File: src/rtl/cwc_pkg.sv
// Shared types and constants for the debug-probe capture sequencer.
// The sample layout is fixed as {probe0, probe1, probe2}.
package cwc_pkg;

  localparam int SAMPLE_W = 25;

  localparam int P0_BIT = 24;
  localparam int P1_MSB = 23;
  localparam int P1_LSB = 16;
  localparam int P2_MSB = 15;
  localparam int P2_LSB = 0;

  typedef enum logic [2:0] {
    IDLE,
    PRE,
    WAIT,
    POST,
    DONE
  } cwc_state_e;

endpackage

File: src/rtl/cwc_trig_match.sv
// Masked trigger comparator: only bits set in mask take part in the compare.
module cwc_trig_match
  import cwc_pkg::*;
(
  input  logic [SAMPLE_W-1:0] sample,
  input  logic [SAMPLE_W-1:0] mask,
  input  logic [SAMPLE_W-1:0] value,
  output logic                hit
);

  assign hit = ((sample ^ value) & mask) == '0;

endmodule

File: src/rtl/cwc_capture_ctrl.sv
// Capture sequencer: writes probe samples into a circular capture RAM with a
// programmable pre-trigger window and reports the trigger and window start.
module cwc_capture_ctrl
  import cwc_pkg::*;
#(
  parameter int DEPTH  = 4096,
  parameter int ADDR_W = $clog2(DEPTH)
) (
  input  logic                clk,
  input  logic                rst_n,
  input  logic                probe0,
  input  logic [7:0]          probe1,
  input  logic [15:0]         probe2,
  input  logic                arm,
  input  logic                abort,
  input  logic [ADDR_W-1:0]   pretrig,
  input  logic [SAMPLE_W-1:0] trig_mask,
  input  logic [SAMPLE_W-1:0] trig_value,
  output logic                wr_en,
  output logic [ADDR_W-1:0]   wr_addr,
  output logic [SAMPLE_W-1:0] wr_data,
  output logic                busy,
  output logic                done,
  output logic [ADDR_W-1:0]   trig_addr,
  output logic [ADDR_W-1:0]   start_addr
);

  localparam logic [ADDR_W-1:0] LAST_IDX = ADDR_W'(DEPTH - 1);

  cwc_state_e          state_q, state_d;
  logic [SAMPLE_W-1:0] sample_q;
  logic [ADDR_W-1:0]   pretrig_l;
  logic [SAMPLE_W-1:0] mask_l, value_l;
  logic [ADDR_W-1:0]   wr_ptr, cnt;
  logic                hit;
  logic                arm_go, do_write, pre_step, hit_take, post_step;

  cwc_trig_match u_match (
    .sample (sample_q),
    .mask   (mask_l),
    .value  (value_l),
    .hit    (hit)
  );

  always_ff @(posedge clk or negedge rst_n) begin
    if (!rst_n) state_q <= IDLE;
    else        state_q <= state_d;
  end

  // NOTE: every signal driven here gets a default first, so no path can leave
  // one unassigned and infer a latch.
  always_comb begin
    state_d   = state_q;
    arm_go    = 1'b0;
    do_write  = 1'b0;
    pre_step  = 1'b0;
    hit_take  = 1'b0;
    post_step = 1'b0;
    if (abort) begin
      state_d = IDLE;
    end else begin
      case (state_q)
        IDLE, DONE: begin
          if (arm) begin
            arm_go  = 1'b1;
            state_d = (pretrig != '0) ? PRE : WAIT;
          end
        end
        PRE: begin
          do_write = 1'b1;
          pre_step = 1'b1;
          if (cnt == pretrig_l - ADDR_W'(1)) state_d = WAIT;
        end
        WAIT: begin
          do_write = 1'b1;
          if (hit) begin
            hit_take = 1'b1;
            // A full pre-trigger window leaves no room for post-trigger samples.
            state_d  = (pretrig_l == LAST_IDX) ? DONE : POST;
          end
        end
        POST: begin
          do_write  = 1'b1;
          post_step = 1'b1;
          if (cnt == ADDR_W'(1)) state_d = DONE;
        end
        default: state_d = IDLE;
      endcase
    end
  end

  // NOTE: sequential state uses non-blocking assignments so every register
  // samples pre-edge values regardless of statement order.
  always_ff @(posedge clk or negedge rst_n) begin
    if (!rst_n) begin
      sample_q   <= '0;
      pretrig_l  <= '0;
      mask_l     <= '0;
      value_l    <= '0;
      wr_ptr     <= '0;
      cnt        <= '0;
      wr_en      <= 1'b0;
      wr_addr    <= '0;
      wr_data    <= '0;
      trig_addr  <= '0;
      start_addr <= '0;
    end else begin
      sample_q <= {probe0, probe1, probe2};
      wr_en    <= do_write;
      if (do_write) begin
        wr_addr <= wr_ptr;
        wr_data <= sample_q;
        wr_ptr  <= wr_ptr + ADDR_W'(1);
      end
      if (arm_go) begin
        pretrig_l <= pretrig;
        mask_l    <= trig_mask;
        value_l   <= trig_value;
        wr_ptr    <= '0;
        cnt       <= '0;
      end
      if (pre_step)  cnt <= cnt + ADDR_W'(1);
      if (post_step) cnt <= cnt - ADDR_W'(1);
      if (hit_take) begin
        trig_addr  <= wr_ptr;
        start_addr <= wr_ptr - pretrig_l;
        cnt        <= LAST_IDX - pretrig_l;
      end
    end
  end

  assign busy = (state_q == PRE) || (state_q == WAIT) || (state_q == POST);
  assign done = (state_q == DONE);

endmodule
File: config.mk
export PLATFORM = asap7
export DESIGN_NAME = cwc_capture_ctrl
export DESIGN_NICKNAME = d
export VERILOG_FILES = /design/src/rtl/cwc_pkg.sv /design/src/rtl/cwc_trig_match.sv /design/src/rtl/cwc_capture_ctrl.sv
export SDC_FILE = /design/constraint.sdc
export NUM_CORES = 1
export LEC_CHECK = 0
export ABC_AREA = 1
export BUFFER_PORTS_ARGS = -buffer_cell BUFx2_ASAP7_75t_R
export CAP_MARGIN = 40
export CORE_MARGIN = 0.75
export CORE_UTILIZATION = 25
export CORNER = TC
export DETAILED_ROUTE_END_ITERATION = 6
export PLACE_DENSITY = 0.47
export RECOVER_POWER = 25
export SYNTH_ARGS = -nofsm -noshare
export SYNTH_HDL_FRONTEND = slang
export SYNTH_SLANG_ARGS = --single-unit
File: constraint.sdc
# times in ps, capacitances in fF
create_clock -name clk -period 670 [get_ports clk]
set_input_delay 100.5 -clock clk [delete_from_list [all_inputs] [get_ports clk]]
set_output_delay 100.5 -clock clk [all_outputs]
set_load 5 [all_outputs]
Word-level counts from Yosys, hierarchy flattened
Cells that the tools add are included.
- output and inout bits: 64
- word-level logic and storage cells: 67
- bits in registers: 176
- $add $sub $neg: 6
- muxes and demuxes: 26
- equality and inequality tests: 11
- bitwise logic cells: 2
- reduce and logical (&&, ||, !) cells: 10
- operator list (kind ; count):
    $mux W12 ; 6
    $and A25 B25 Y25 ; 1
    $logic_not A25 Y1 ; 1
    $xor A25 B25 Y25 ; 1
    $add A12 B1 Y12 const B ; 2
    $sub A12 B1 Y12 const B ; 2
    $mux W3 ; 6
    $eq A12 B1 Y1 const B ; 1
    $eq A12 B12 Y1 ; 1
    $eq A12 B12 Y1 const B ; 1
    $mux W1 ; 12
    $ne A3 B3 Y1 const B ; 4
    $pmux W3 S4 ; 1
    $reduce_bool A12 Y1 ; 1
    $sub A12 B12 Y12 ; 1
    $sub A12 B12 Y12 const A ; 1
    $eq A3 B2 Y1 const B ; 2
    $reduce_and A4 Y1 ; 1
    $reduce_bool A4 Y1 ; 1
    $eq A3 B1 Y1 const B ; 1
    $eq A3 B3 Y1 const B ; 1
    $logic_not A3 Y1 ; 1
    $reduce_or A3 Y1 ; 1
    $logic_or A1 B1 Y1 ; 2
    3 further kinds ; 3

Depth between registers and ports, before layout
Gate-level depths: netlist of run 1.
- depth after elaboration: 8
- mapped depth: 13
- gate-level depth less buffers: 12

Modules after synthesis
A second synthesis of run 1 with hierarchy kept.
- cells, all modules: 1098
- area, all modules: 146.704 um2
- modules (own cells, without submodules) (module ; instances ; cells an instance ; area each (um2)):
    cwc_capture_ctrl ; 1 ; 1004 ; 137.198
    cwc_trig_match ; 1 ; 94 ; 9.506

Worst setup path before layout of run 1
OpenSTA, ideal clock, no wires.
- path type: input-to-reg
- start: input port abort
- end: register state_q[1]
- arrival time: 309.7 ps
- cell stages on the path: 10
- library setup time: 25.4 ps
- path slack: 335.0 ps
- path through: BUFx2 INVx1 AND3x1 AND2x2 OAI21x1 AND2x2 INVx1 AOI21x1 AND2x2 AOI21x1
- longest elaborated chain between the ends: 2
- ends and longest elaborated chain (what ; line ; source):
    from (decl) ; cwc_capture_ctrl.sv:15 ; input logic abort,
    $ne A3 B3 Y1 (no source line) ; n/a ;
    $reduce_and A4 Y1 (no source line) ; n/a ;
    to (signal assigned) ; cwc_capture_ctrl.sv:47 ; else state_q <= state_d;
    to (decl) ; cwc_capture_ctrl.sv:30 ; cwc_state_e state_q, state_d;
Parallel ways exist; a longest one is shown, timed or not.
A chain may end at the register's enable or synchronous reset.

Final worst setup path of run 1
- start: register value_l[16]
- end: register trig_addr[11]
- longest elaborated chain between the ends: 6
- ends and longest elaborated chain (what ; line ; source):
    from (decl) ; cwc_capture_ctrl.sv:33 ; logic [SAMPLE_W-1:0] mask_l, value_l;
    from (signal assigned) ; cwc_capture_ctrl.sv:118 ; value_l <= trig_value;
    $xor A25 B25 Y25 ; cwc_trig_match.sv:11 ; assign hit = ((sample ^ value) & mask) == '0;
    $and A25 B25 Y25 ; cwc_trig_match.sv:11 ;
    $logic_not A25 Y1 ; cwc_trig_match.sv:11 ;
    $mux W1 ; cwc_capture_ctrl.sv:76 ; if (hit) begin
    $mux W1 ; cwc_capture_ctrl.sv:62 ; case (state_q)
    $mux W1 ; cwc_capture_ctrl.sv:59 ; if (abort) begin
    to (signal assigned) ; cwc_capture_ctrl.sv:125 ; trig_addr <= wr_ptr;
    to (decl) ; cwc_capture_ctrl.sv:24 ; output logic [ADDR_W-1:0] trig_addr,
No other way between the ends.

==> impl_results.md, run 1 <==
- Share of layout cells above drive strength 1: 0.252
- Post-route DRC: 0
- Leak Pwr: 0.117 uW
- RSZ-0062 raised after global routing: false
- Worst-Margin Slew: 497 ps
- Top_reg_cell synth: DFFASRHQNx1
- Total power: 1700 uW
- Antenna Nets Post-Route: 0
- IO Count: 155
- WL M2: 1500 um
- Critical path class: register to register
- Max-capacitance violation count: 1
- Post-Syn Area: 149 um^2
- Pre-CTS setup slack: 226 ps
- Initial Util: 0.251
- Clock Latency Late Sink: 88 ps
- Tmin final: 439 ps
- Wire length on M4: 208 um
- Final setup violation count: 0
- Gate Count Post-Synth: 1,087
- # clock sinks: 176
- Core footprint: 592 um^2
- Fin area: 178 um^2
- Gr ovfl total: 0
- Worst-path clk slew: 15 ps
- Hpwl dp: 2640 um
- Pwr per Cell Area: 9580 nW/um^2
- CTS Hold Bufs: 0
- CTS-repair resized insts: 0
- CP Max Fanout: 43
- DR pass1 iterations: 4
- I/O Buffers: 154
- Crit path launch type: register
- Max VDD drop: 2.32 mV
- CTS buffer count: 17
- Max Root-Sink Buffers: 2
- Seq/Total Area, Yosys: 0.448
- Critical Path Sink Type: register
- WP data arrival: 500 ps
- Number of library cell types mapped by synthesis: 38
- Number of fill cells: 2,830
- First-pass GRT wire length: 5300 um
- Via/cell ratio: 6.23
- Total track usage: 0.0648
- Synth top area share: 0.448
- Die Height: 25.9 um
- Final slew viol count: 179
- Asr flop ratio synth: 1.00
- Postcts setup bufs: 0
- H-tree Lvls: 4
- Period utilisation layout: 0.656
- Max Freq: 2280 MHz
- P&R area growth vs syn: 19.3%
- Root buf cell: BUFx8
- Nets@finish: 1,484
- WL per Instance: 2.18 um
- M3 WL: 1650 um
- Worst setup margin: 231 ps
- Failing checks: max-capacitance violations, max-slew violations
- WP data required: 730 ps
- Most frequent cells in the layout: 176 x DFFASRHQNx1, 176 x TIEHIx1, 164 x INVx1
- Ant. Diodes: 0
- Final setup TNS: 0 ps
- Total length of routed wires: 3460 um
- Setup Skew: 12.3 ps
- Routed vias: 9,876
- CTS tree: done
- Register area: 66.7 um^2
- Hold Path Class: input port to register
- Area contributors post-synth: DFFASRHQNx1 45%, NOR2x1 8.8%, NAND2x1 8.5%
- Synth Register Bits: 176
- Placement Rows: 90
- Mean Syn Cell Area: 0.137 um^2
- Number of failing hold endpoints at the final stage: 0
- Die area: 671 um^2
- Yosys warns: 1
- Routability cong.: 0.527
- Slew margin rel.: -0.554
- Run status: complete, but fails checks
- Iter 0 DRT Violations: 205
- Via count of the first global-routing pass: 9,432
- Die W: 25.9 um
- Layout Utilization: 0.300
- Placed cell area: 169 um^2
- Largest net degree at the start of global routing: 137
- Multi-input logic area: 70.1 um^2
- Yosys top cell by area: DFFASRHQNx1
[worst max-delay path, stage by stage (launching register included)]
cell         delay (ps)
DFFASRHQNx1          64
XNOR2x2              42
NOR2x1               17
NOR2x1               14
AND2x2               22
NAND2x1              13
NOR2x1               12
NAND2x1              21
NOR2x1               76
BUFx6f               56
NOR2x1               21
AO21x1               20
[synthesized netlist by cell type, types with 2 or more instances]
library cell  count
AND4x1            6
AO21x1           98
BUFx6f            5
AND5x1            2
NOR2x1          150
XNOR2x2          17
NOR2x2            3
XOR2x2           25
XOR2x1            4
INVx2             6
OAI21x1          39
OR3x1            11
AOI21x1          36
OA21x2           58
NAND3x1          13
DFFASRHQNx1     176
MAJx2             3
OA22x2            3
OR2x2             4
BUFx3             7
OA211x2           3
INVx1           165
NOR3x1            5
AO32x1            4
AND2x2           31
BUFx2            32
BUFx12f           2
NAND2x2           8
NAND2x1         144
AND3x1           18
BUFx4f            2
[layout make-up]
| cell class | instances | area share |
|---|---|---|
| well taps | 180 | 0.0296 |
| inverters | 171 | 0.0427 |
| repair buffers | 159 | 0.0669 |
| clock buffers | 18 | 0.0310 |
| tie cells | 176 | 0.0433 |
| flip-flops and latches | 176 | 0.376 |
| clock inverters | 14 | 0.0163 |
| multi-input cells | 691 | 0.395 |
[logic make-up after synthesis]
group,count (synthesis),synth area share
adders and majority gates,4,0.00402
DFF,176,0.448
and+or+nand+nor,397,0.249
xor gates and xnor gates,46,0.0500
other,1,0.000294
buffers and inverters,219,0.0806
AOI/OAI and AO/OA,244,0.168
[routing by layer]
metal | GRT usage | vias up
M5 | 0.0201 | 2
M7 | 0 | -
M1 | - | 3810
M4 | 0.0203 | 97
M2 | 0.150 | 5579
M3 | 0.127 | 388
M6 | 0 | 0
[final timing paths]
path / startpoint / to / slack (ps) / depth (start not counted)
setup / recovery: value_l[16] / trig_addr[11] / 231 / 11
hold / removal: probe0 / sample_q[24] / 14 / 1
setup reg to reg: value_l[16] / trig_addr[11] / 231 / 11
hold reg to reg: start_addr[9] / start_addr[9] / 57 / 1
max in group asynchronous: rst_n / trig_addr[5] / 257 / 2
min in group asynchronous: rst_n / sample_q[21] / 73 / 1
[registers in the layout (all words and copies together), names as in the netlist]
register	flops
sample_q	25
trig_addr	12
wr_addr	12
value_l	25
pretrig_l	12
wr_ptr	12
mask_l	25
wr_data	25
state_q	3
start_addr	12
wr_en	1
cnt	12
[stage by stage]
stage	cells	hold slack (ps)
6_report	1585	13.5
5_1_grt	1585	7.01
4_1_cts	1585	7.32
3_5_place_dp	1553	58.1
3_3_place_gp	1552	57.7
2_1_floorplan	1262	54.7
[where the power goes]
part	internal (uW)	switching (uW)
registers	420	113
logic	364	457
clock network	191	156
No activity file was read; power rests on OpenSTA's default activity.
==> run 2: changes to the inputs <==
==> constraint.sdc (replaced) <==
# times in ps, capacitances in fF
create_clock -name clk -period 420 [get_ports clk]
set_input_delay 63 -clock clk [delete_from_list [all_inputs] [get_ports clk]]
set_output_delay 63 -clock clk [all_outputs]
set_load 5 [all_outputs]
==> impl_results.md, run 2 (same netlist as run 1, synthesis figures left out) <==
- Critical Path Sink Type: register (unchanged)
- Die area: 671 um^2 (unchanged)
- Pwr per Cell Area: 14,700 nW/um^2 (was 9580 nW/um^2)
- Iter 0 DRT Violations: 124 (was 205)
- Worst setup path start: state_q[1] (was value_l[16])
- Net Sw Power: 1140 uW (was 726 uW)
- Clock Latency Late Sink: 97 ps (was 88 ps)
- Hold path start: probe2[5] (was probe0)
- Post-route DRC: 0 (unchanged)
- Sequential power share: 0.307 (was 0.313)
- Clk network pwr share: 0.192 (was 0.204)
- WP data arrival: 497 ps (was 500 ps)
- Core footprint: 592 um^2 (unchanged)
- Final setup violation count: 2 (was 0)
- Via/cell ratio: 6.08 (was 6.23)
- Most common cell after layout, fill and taps aside: BUFx2
- Root buf cell: BUFx8 (unchanged)
- Busiest grt layer: M2 (unchanged)
- Period utilisation layout: 1.03 (was 0.656)
- Total length of routed wires: 3560 um (was 3460 um)
- Pre-CTS setup slack: 60.3 ps (was 226 ps)
- DR pass1 iterations: 4 (unchanged)
- CTS tree: done (unchanged)
- Placement Rows: 90 (unchanged)
- Logic pwr share: 0.501 (was 0.483)
- I/O Buffers: 154 (unchanged)
- Leak Pwr: 0.127 uW (was 0.117 uW)
- GRT M2 Usage: 0.153 (was 0.150)
- Share of layout cells above drive strength 1: 0.312 (was 0.252)
- Flop-to-flop setup slack: -11 ps (was 231 ps)
- Ant. Diodes: 0 (unchanged)
- Crit path launch type: register (unchanged)
- Final hold slack: 3.70 ps (was 13.5 ps)
- Reg-to-Reg Start: state_q[1] (was value_l[16])
- Nets@finish: 1,608 (was 1,484)
- Hpwl dp: 2730 um (was 2640 um)
- Placed Cells: 1,562 (was 1,553)
- Total track usage: 0.0659 (was 0.0648)
- First-pass GRT wire length: 5460 um (was 5300 um)
- Total power: 2720 uW (was 1700 uW)
- Initial Util: 0.251 (unchanged)
- IO Count: 155 (unchanged)
- Max VDD drop: 4.82 mV (was 2.32 mV)
- M3 WL: 1770 um (was 1650 um)
- # clock sinks: 176 (unchanged)
- Pint: 1580 uW (was 974 uW)
- Number of failing hold endpoints at the final stage: 0 (unchanged)
- Worst-Margin Slew: 315 ps (was 497 ps)
- Largest net degree at the start of global routing: 137 (unchanged)
- Run status: complete, but fails checks (unchanged)
- Worst-path clk slew: 16 ps (was 15 ps)
- Routability cong.: 0.553 (was 0.527)
- Post-route insts no fill: 1,708 (was 1,585)
- Reg2reg path depth: 5 (was 11)
- WL per Instance: 2.09 um (was 2.18 um)
- Number of fill cells: 2,782 (was 2,830)
- Failing checks: negative setup slack (was max-capacitance violations, max-slew violations)
- H-tree Lvls: 4 (unchanged)
- Via count of the first global-routing pass: 9,670 (was 9,432)
- Worst setup margin: -10.8 ps (was 231 ps)
- M3 GRT Util: 0.133 (was 0.127)
- Slew margin rel.: 0.0147 (was -0.554)
- CP Max Fanout: 103 (was 43)
- Most frequent cells in the layout: 272 x BUFx2, 176 x DFFASRHQNx1, 176 x TIEHIx1 (was 176 x DFFASRHQNx1, 176 x TIEHIx1, 164 x INVx1)
- Die W: 25.9 um (unchanged)
- Die Height: 25.9 um (unchanged)
- CTS buffer count: 17 (unchanged)
- Final slew viol count: 0 (was 179)
- WL M2: 1510 um (was 1500 um)
- Routed vias: 10,400 (was 9,876)
- Gr ovfl total: 0 (unchanged)
- P&R area growth vs syn: 24.9% (was 19.3%)
- Wire length on M4: 211 um (was 208 um)
- GR Util M4: 0.0200 (was 0.0203)
- Max Root-Sink Buffers: 2 (unchanged)
- Tmin final: 431 ps (was 439 ps)
- Hold Path Class: input port to register (unchanged)
- Multi-input logic area: 70.1 um^2 (unchanged)
- CTS-repair resized insts: 0 (unchanged)
- Max-capacitance violation count: 0 (was 1)
- Sw frac: 0.420 (was 0.427)
- Hold Crit Depth: 3 (was 1)
- Final setup TNS: -21.5 ps (was 0 ps)
- Max Freq: 2320 MHz (was 2280 MHz)
- RSZ-0062 raised after global routing: false (unchanged)
- WP data required: 486 ps (was 730 ps)
- Setup Skew: 26.6 ps (was 12.3 ps)
- Critical path class: register to register (unchanged)
- Register area: 66.7 um^2 (unchanged)
- Antenna Nets Post-Route: 0 (unchanged)
-- run 2: path summary, 6_finish.rpt --
path | to
min | sample_q[5]
max in group asynchronous | sample_q[6]
max | wr_ptr[1]
min reg2reg | start_addr[0]
min in group asynchronous | sample_q[23]
max reg2reg | wr_ptr[1]
-- run 2: power by group through the flow --
stage / Combinational, uW / Clock [uW] / Sequential [uW]
global placement: 1350 / 0 / 847
CTS: 1370 / 532 / 839
floorplan: 1220 / 0 / 788
detailed placement: 1350 / 0 / 848
global route: 1440 / 548 / 851
finish: 1360 / 523 / 837
-- run 2: area by class of cell --
cell class | count | share of cell area
Clock inverter | 11 | 0.00643
Inverter | 171 | 0.0408
Tie cell | 176 | 0.0414
Timing Repair Buffer | 283 | 0.117
Multi-Input combinational cell | 691 | 0.377
Sequential cell | 176 | 0.359
Clock buffer | 20 | 0.0310
Tap cell | 180 | 0.0282
-- run 2: timing repair --
action | 4_1_cts | 5_1_grt
setup endpoints to repair | 0 | 0
hold buffers | 72 | 42
setup buffers | 0 | 0
endpoints found under the hold margin | 58 | 42
-- run 2: through the flow --
step | instance area (um^2) | util
global placement | 170 | 0.288
finish | 186 | 0.314
global route | 186 | 0.314
CTS | 183 | 0.309
detailed placement | 170 | 0.288
floorplan | 156 | -
-- run 2: layer usage --
layer  part of all wire  up-vias
M7                    0        -
M6                    0        0
M5                0.021        0
M4                0.059       86
M3                 0.50      389
M2                 0.42     5849
M1                    -     4056
-- run 2: worst max-delay path, cell delays in order, from the launching register on --
cell,delay (ps)
DFFASRHQNx1,72
NAND2x1,28
OR3x1,47
BUFx24,37
BUFx24,39
OA211x2,95
==> run 3: changes to the inputs <==
--- a/config.mk
+++ b/config.mk
@@ -12,7 +12,7 @@
 export CORE_UTILIZATION = 25
 export CORNER = TC
 export DETAILED_ROUTE_END_ITERATION = 6
-export PLACE_DENSITY = 0.47
+export PLACE_DENSITY = 0.43
 export RECOVER_POWER = 25
 export SYNTH_ARGS = -nofsm -noshare
 export SYNTH_HDL_FRONTEND = slang
==> impl_results.md, run 3 (same netlist as run 1, synthesis figures left out) <==
- Critical path class: register to register (unchanged)
- Most frequent CP cell: NOR2x1 (was BUFx24)
- Total track usage: 0.0668 (was 0.0659)
- RR Endpoint: trig_addr[8] (was wr_ptr[1])
- Most common cell after layout, fill and taps aside: BUFx2 (unchanged)
- P&R area growth vs syn: 24.9% (about the same)
- Number of fill cells: 2,880 (was 2,782)
- Worst-path clk slew: 14 ps (was 16 ps)
- Gr ovfl total: 0 (unchanged)
- Placed cell area: 171 um^2 (was 170 um^2)
- M3 WL: 1750 um (was 1770 um)
- Failing checks: max-slew violations (was negative setup slack)
- I/O Buffers: 154 (unchanged)
- Placement Rows: 90 (unchanged)
- Multi-input logic area: 70.1 um^2 (about the same)
- Number of failing hold endpoints at the final stage: 0 (unchanged)
- DR pass1 iterations: 3 (was 4)
- Initial Util: 0.251 (unchanged)
- Final setup violation count: 0 (was 2)
- Root buf cell: BUFx8 (unchanged)
- Slowest stage cell on the critical path: DFFASRHQNx1 (was OA211x2)
- Pre-CTS setup slack: 68.8 ps (was 60.3 ps)
- Hold Path Class: input port to register (unchanged)
- Final setup TNS: 0 ps (was -21.5 ps)
- Max Freq: 2690 MHz (was 2320 MHz)
- CP Max Fanout: 39 (was 103)
- Reg2reg path depth: 11 (was 5)
- Worst setup margin: 48.4 ps (was -10.8 ps)
- Post-route insts no fill: 1,698 (was 1,708)
- Crit path launch type: register (unchanged)
- Hpwl dp: 2730 um (about the same)
- Worst setup path start: value_l[16] (was state_q[1])
- Hold Crit Depth: 2 (was 3)
- Hold path start: trig_value[11] (was probe2[5])
- Die Height: 25.9 um (unchanged)
- Fin area: 186 um^2 (about the same)
- Routability cong.: 0.550 (was 0.553)
- Max VDD drop: 3.45 mV (was 4.82 mV)
- WP data arrival: 432 ps (was 497 ps)
- CTS buffer count: 17 (unchanged)
- Placed Cells: 1,569 (was 1,562)
- Max Root-Sink Buffers: 2 (unchanged)
- Worst-Margin Slew: 392 ps (was 315 ps)
- Setup Skew: 9.55 ps (was 26.6 ps)
- Iter 0 DRT Violations: 175 (was 124)
- Total length of routed wires: 3600 um (was 3560 um)
- Hold EP: value_l[11] (was sample_q[5])
- Die W: 25.9 um (unchanged)
- Via count of the first global-routing pass: 9,689 (was 9,670)
- First-pass GRT wire length: 5460 um (about the same)
- WP data required: 480 ps (was 486 ps)
- Pwr per Cell Area: 14,800 nW/um^2 (was 14,700 nW/um^2)
- Flop-to-flop setup slack: 48 ps (was -11 ps)
- Leak Pwr: 0.127 uW (about the same)
- Share of layout cells above drive strength 1: 0.308 (was 0.312)
- Register area: 66.7 um^2 (unchanged)
- Routed vias: 10,400 (about the same)
- Reg-to-Reg Start: value_l[16] (was state_q[1])
- Period utilisation layout: 0.885 (was 1.03)
- Largest net degree at the start of global routing: 137 (unchanged)
- RSZ-0062 raised after global routing: false (unchanged)
- Slew margin rel.: -0.225 (was 0.0147)
- Clock Latency Late Sink: 85 ps (was 97 ps)
- Most frequent cells in the layout: 250 x BUFx2, 176 x DFFASRHQNx1, 176 x TIEHIx1 (was 272 x BUFx2, 176 x DFFASRHQNx1, 176 x TIEHIx1)
- Die area: 671 um^2 (unchanged)
- Run status: complete, but fails checks (unchanged)
- Crit-path max cell delay: 63 ps (was 95 ps)
- Via/cell ratio: 6.14 (was 6.08)
- Nets@finish: 1,597 (was 1,608)
- Critical Path Sink Type: register (unchanged)
- WL per Instance: 2.12 um (was 2.09 um)
- Max-capacitance violation count: 0 (unchanged)
- CTS tree: done (unchanged)
- Post-route DRC: 0 (unchanged)
- # clock sinks: 176 (unchanged)
- Wire length on M4: 191 um (was 211 um)
- Antenna Nets Post-Route: 0 (unchanged)
- CP Cell Sequence: XNOR2x2 > NOR2x1 > NOR2x1 > AND2x2 > NAND2x1 > NOR2x1 > NAND2x1 > NOR2x1 > BUFx6f > NOR2x1 > AO21x1 (was NAND2x1 > OR3x1 > BUFx24 > BUFx24 > OA211x2)
- Tmin final: 372 ps (was 431 ps)
- Core footprint: 592 um^2 (unchanged)
- Ant. Diodes: 0 (unchanged)
- WL M2: 1580 um (was 1510 um)
- IO Count: 155 (unchanged)
- H-tree Lvls: 4 (unchanged)
- Final slew viol count: 64 (was 0)
run 3: timing repair:
action,CTS,global route
endpoints found under the hold margin,64,4
setup buffers,0,3
hold buffers,89,4
endpoints found under the setup margin,0,2
resized for setup,0,1
run 3: worst max-delay path by stage:
stage / cells past startpoint / to / slack (ps)
global route: 11 / start_addr[8] / 37
CTS: 11 / state_q[2] / 68
finish: 11 / trig_addr[8] / 48
global placement: 11 / cnt[11] / 70
detailed placement: 11 / state_q[1] / 69
floorplan: 11 / state_q[0] / 102
run 3: critical path, delay by kind of cell, from the launching register on:
kind / cells / cell delay (ps)
AO/OA/AOI/OAI: 1 / 21
XOR/XNOR: 1 / 41
buffers and inverters: 1 / 29
flip-flops: 1 / 63
AND/OR/NAND/NOR: 8 / 148
run 3: final cells by class:
class	count	share of cell area
Timing Repair Buffer	272	0.113
Clock buffer	21	0.0319
Tap cell	180	0.0282
Clock inverter	11	0.00839
Sequential cell	176	0.359
Multi-Input combinational cell	691	0.377
Tie cell	176	0.0414
Inverter	171	0.0408
run 3: layer usage:
layer  share of wire  track usage  up-vias
M5             0.022       0.0178        0
M4             0.053       0.0204       95
M7                 0            0        -
M3              0.49        0.130      409
M6                 0            0        0
M1                 -            -     4035
M2              0.44        0.159     5885
run 3: power by group:
group          switching [uW]  leakage, uW  internal (uW)  total (uW)
Combinational             757       0.0859            617        1370
Sequential                172       0.0307            669         841
Clock                     231       0.0107            313         544
Total                    1160        0.127           1600        2760
run 3: per-stage QoR:
| stage | hold slack, ps | power, uW | utilization |
|---|---|---|---|
| after CTS | 0.0445 | 2780 | 0.313 |
| after detailed placement | 57.2 | 2210 | 0.289 |
| after floorplan | 41.8 | 2010 | - |
| after global routing | 0.232 | 2880 | 0.314 |
| after global placement | 57.4 | 2210 | 0.289 |
| final | 4.87 | 2760 | 0.314 |
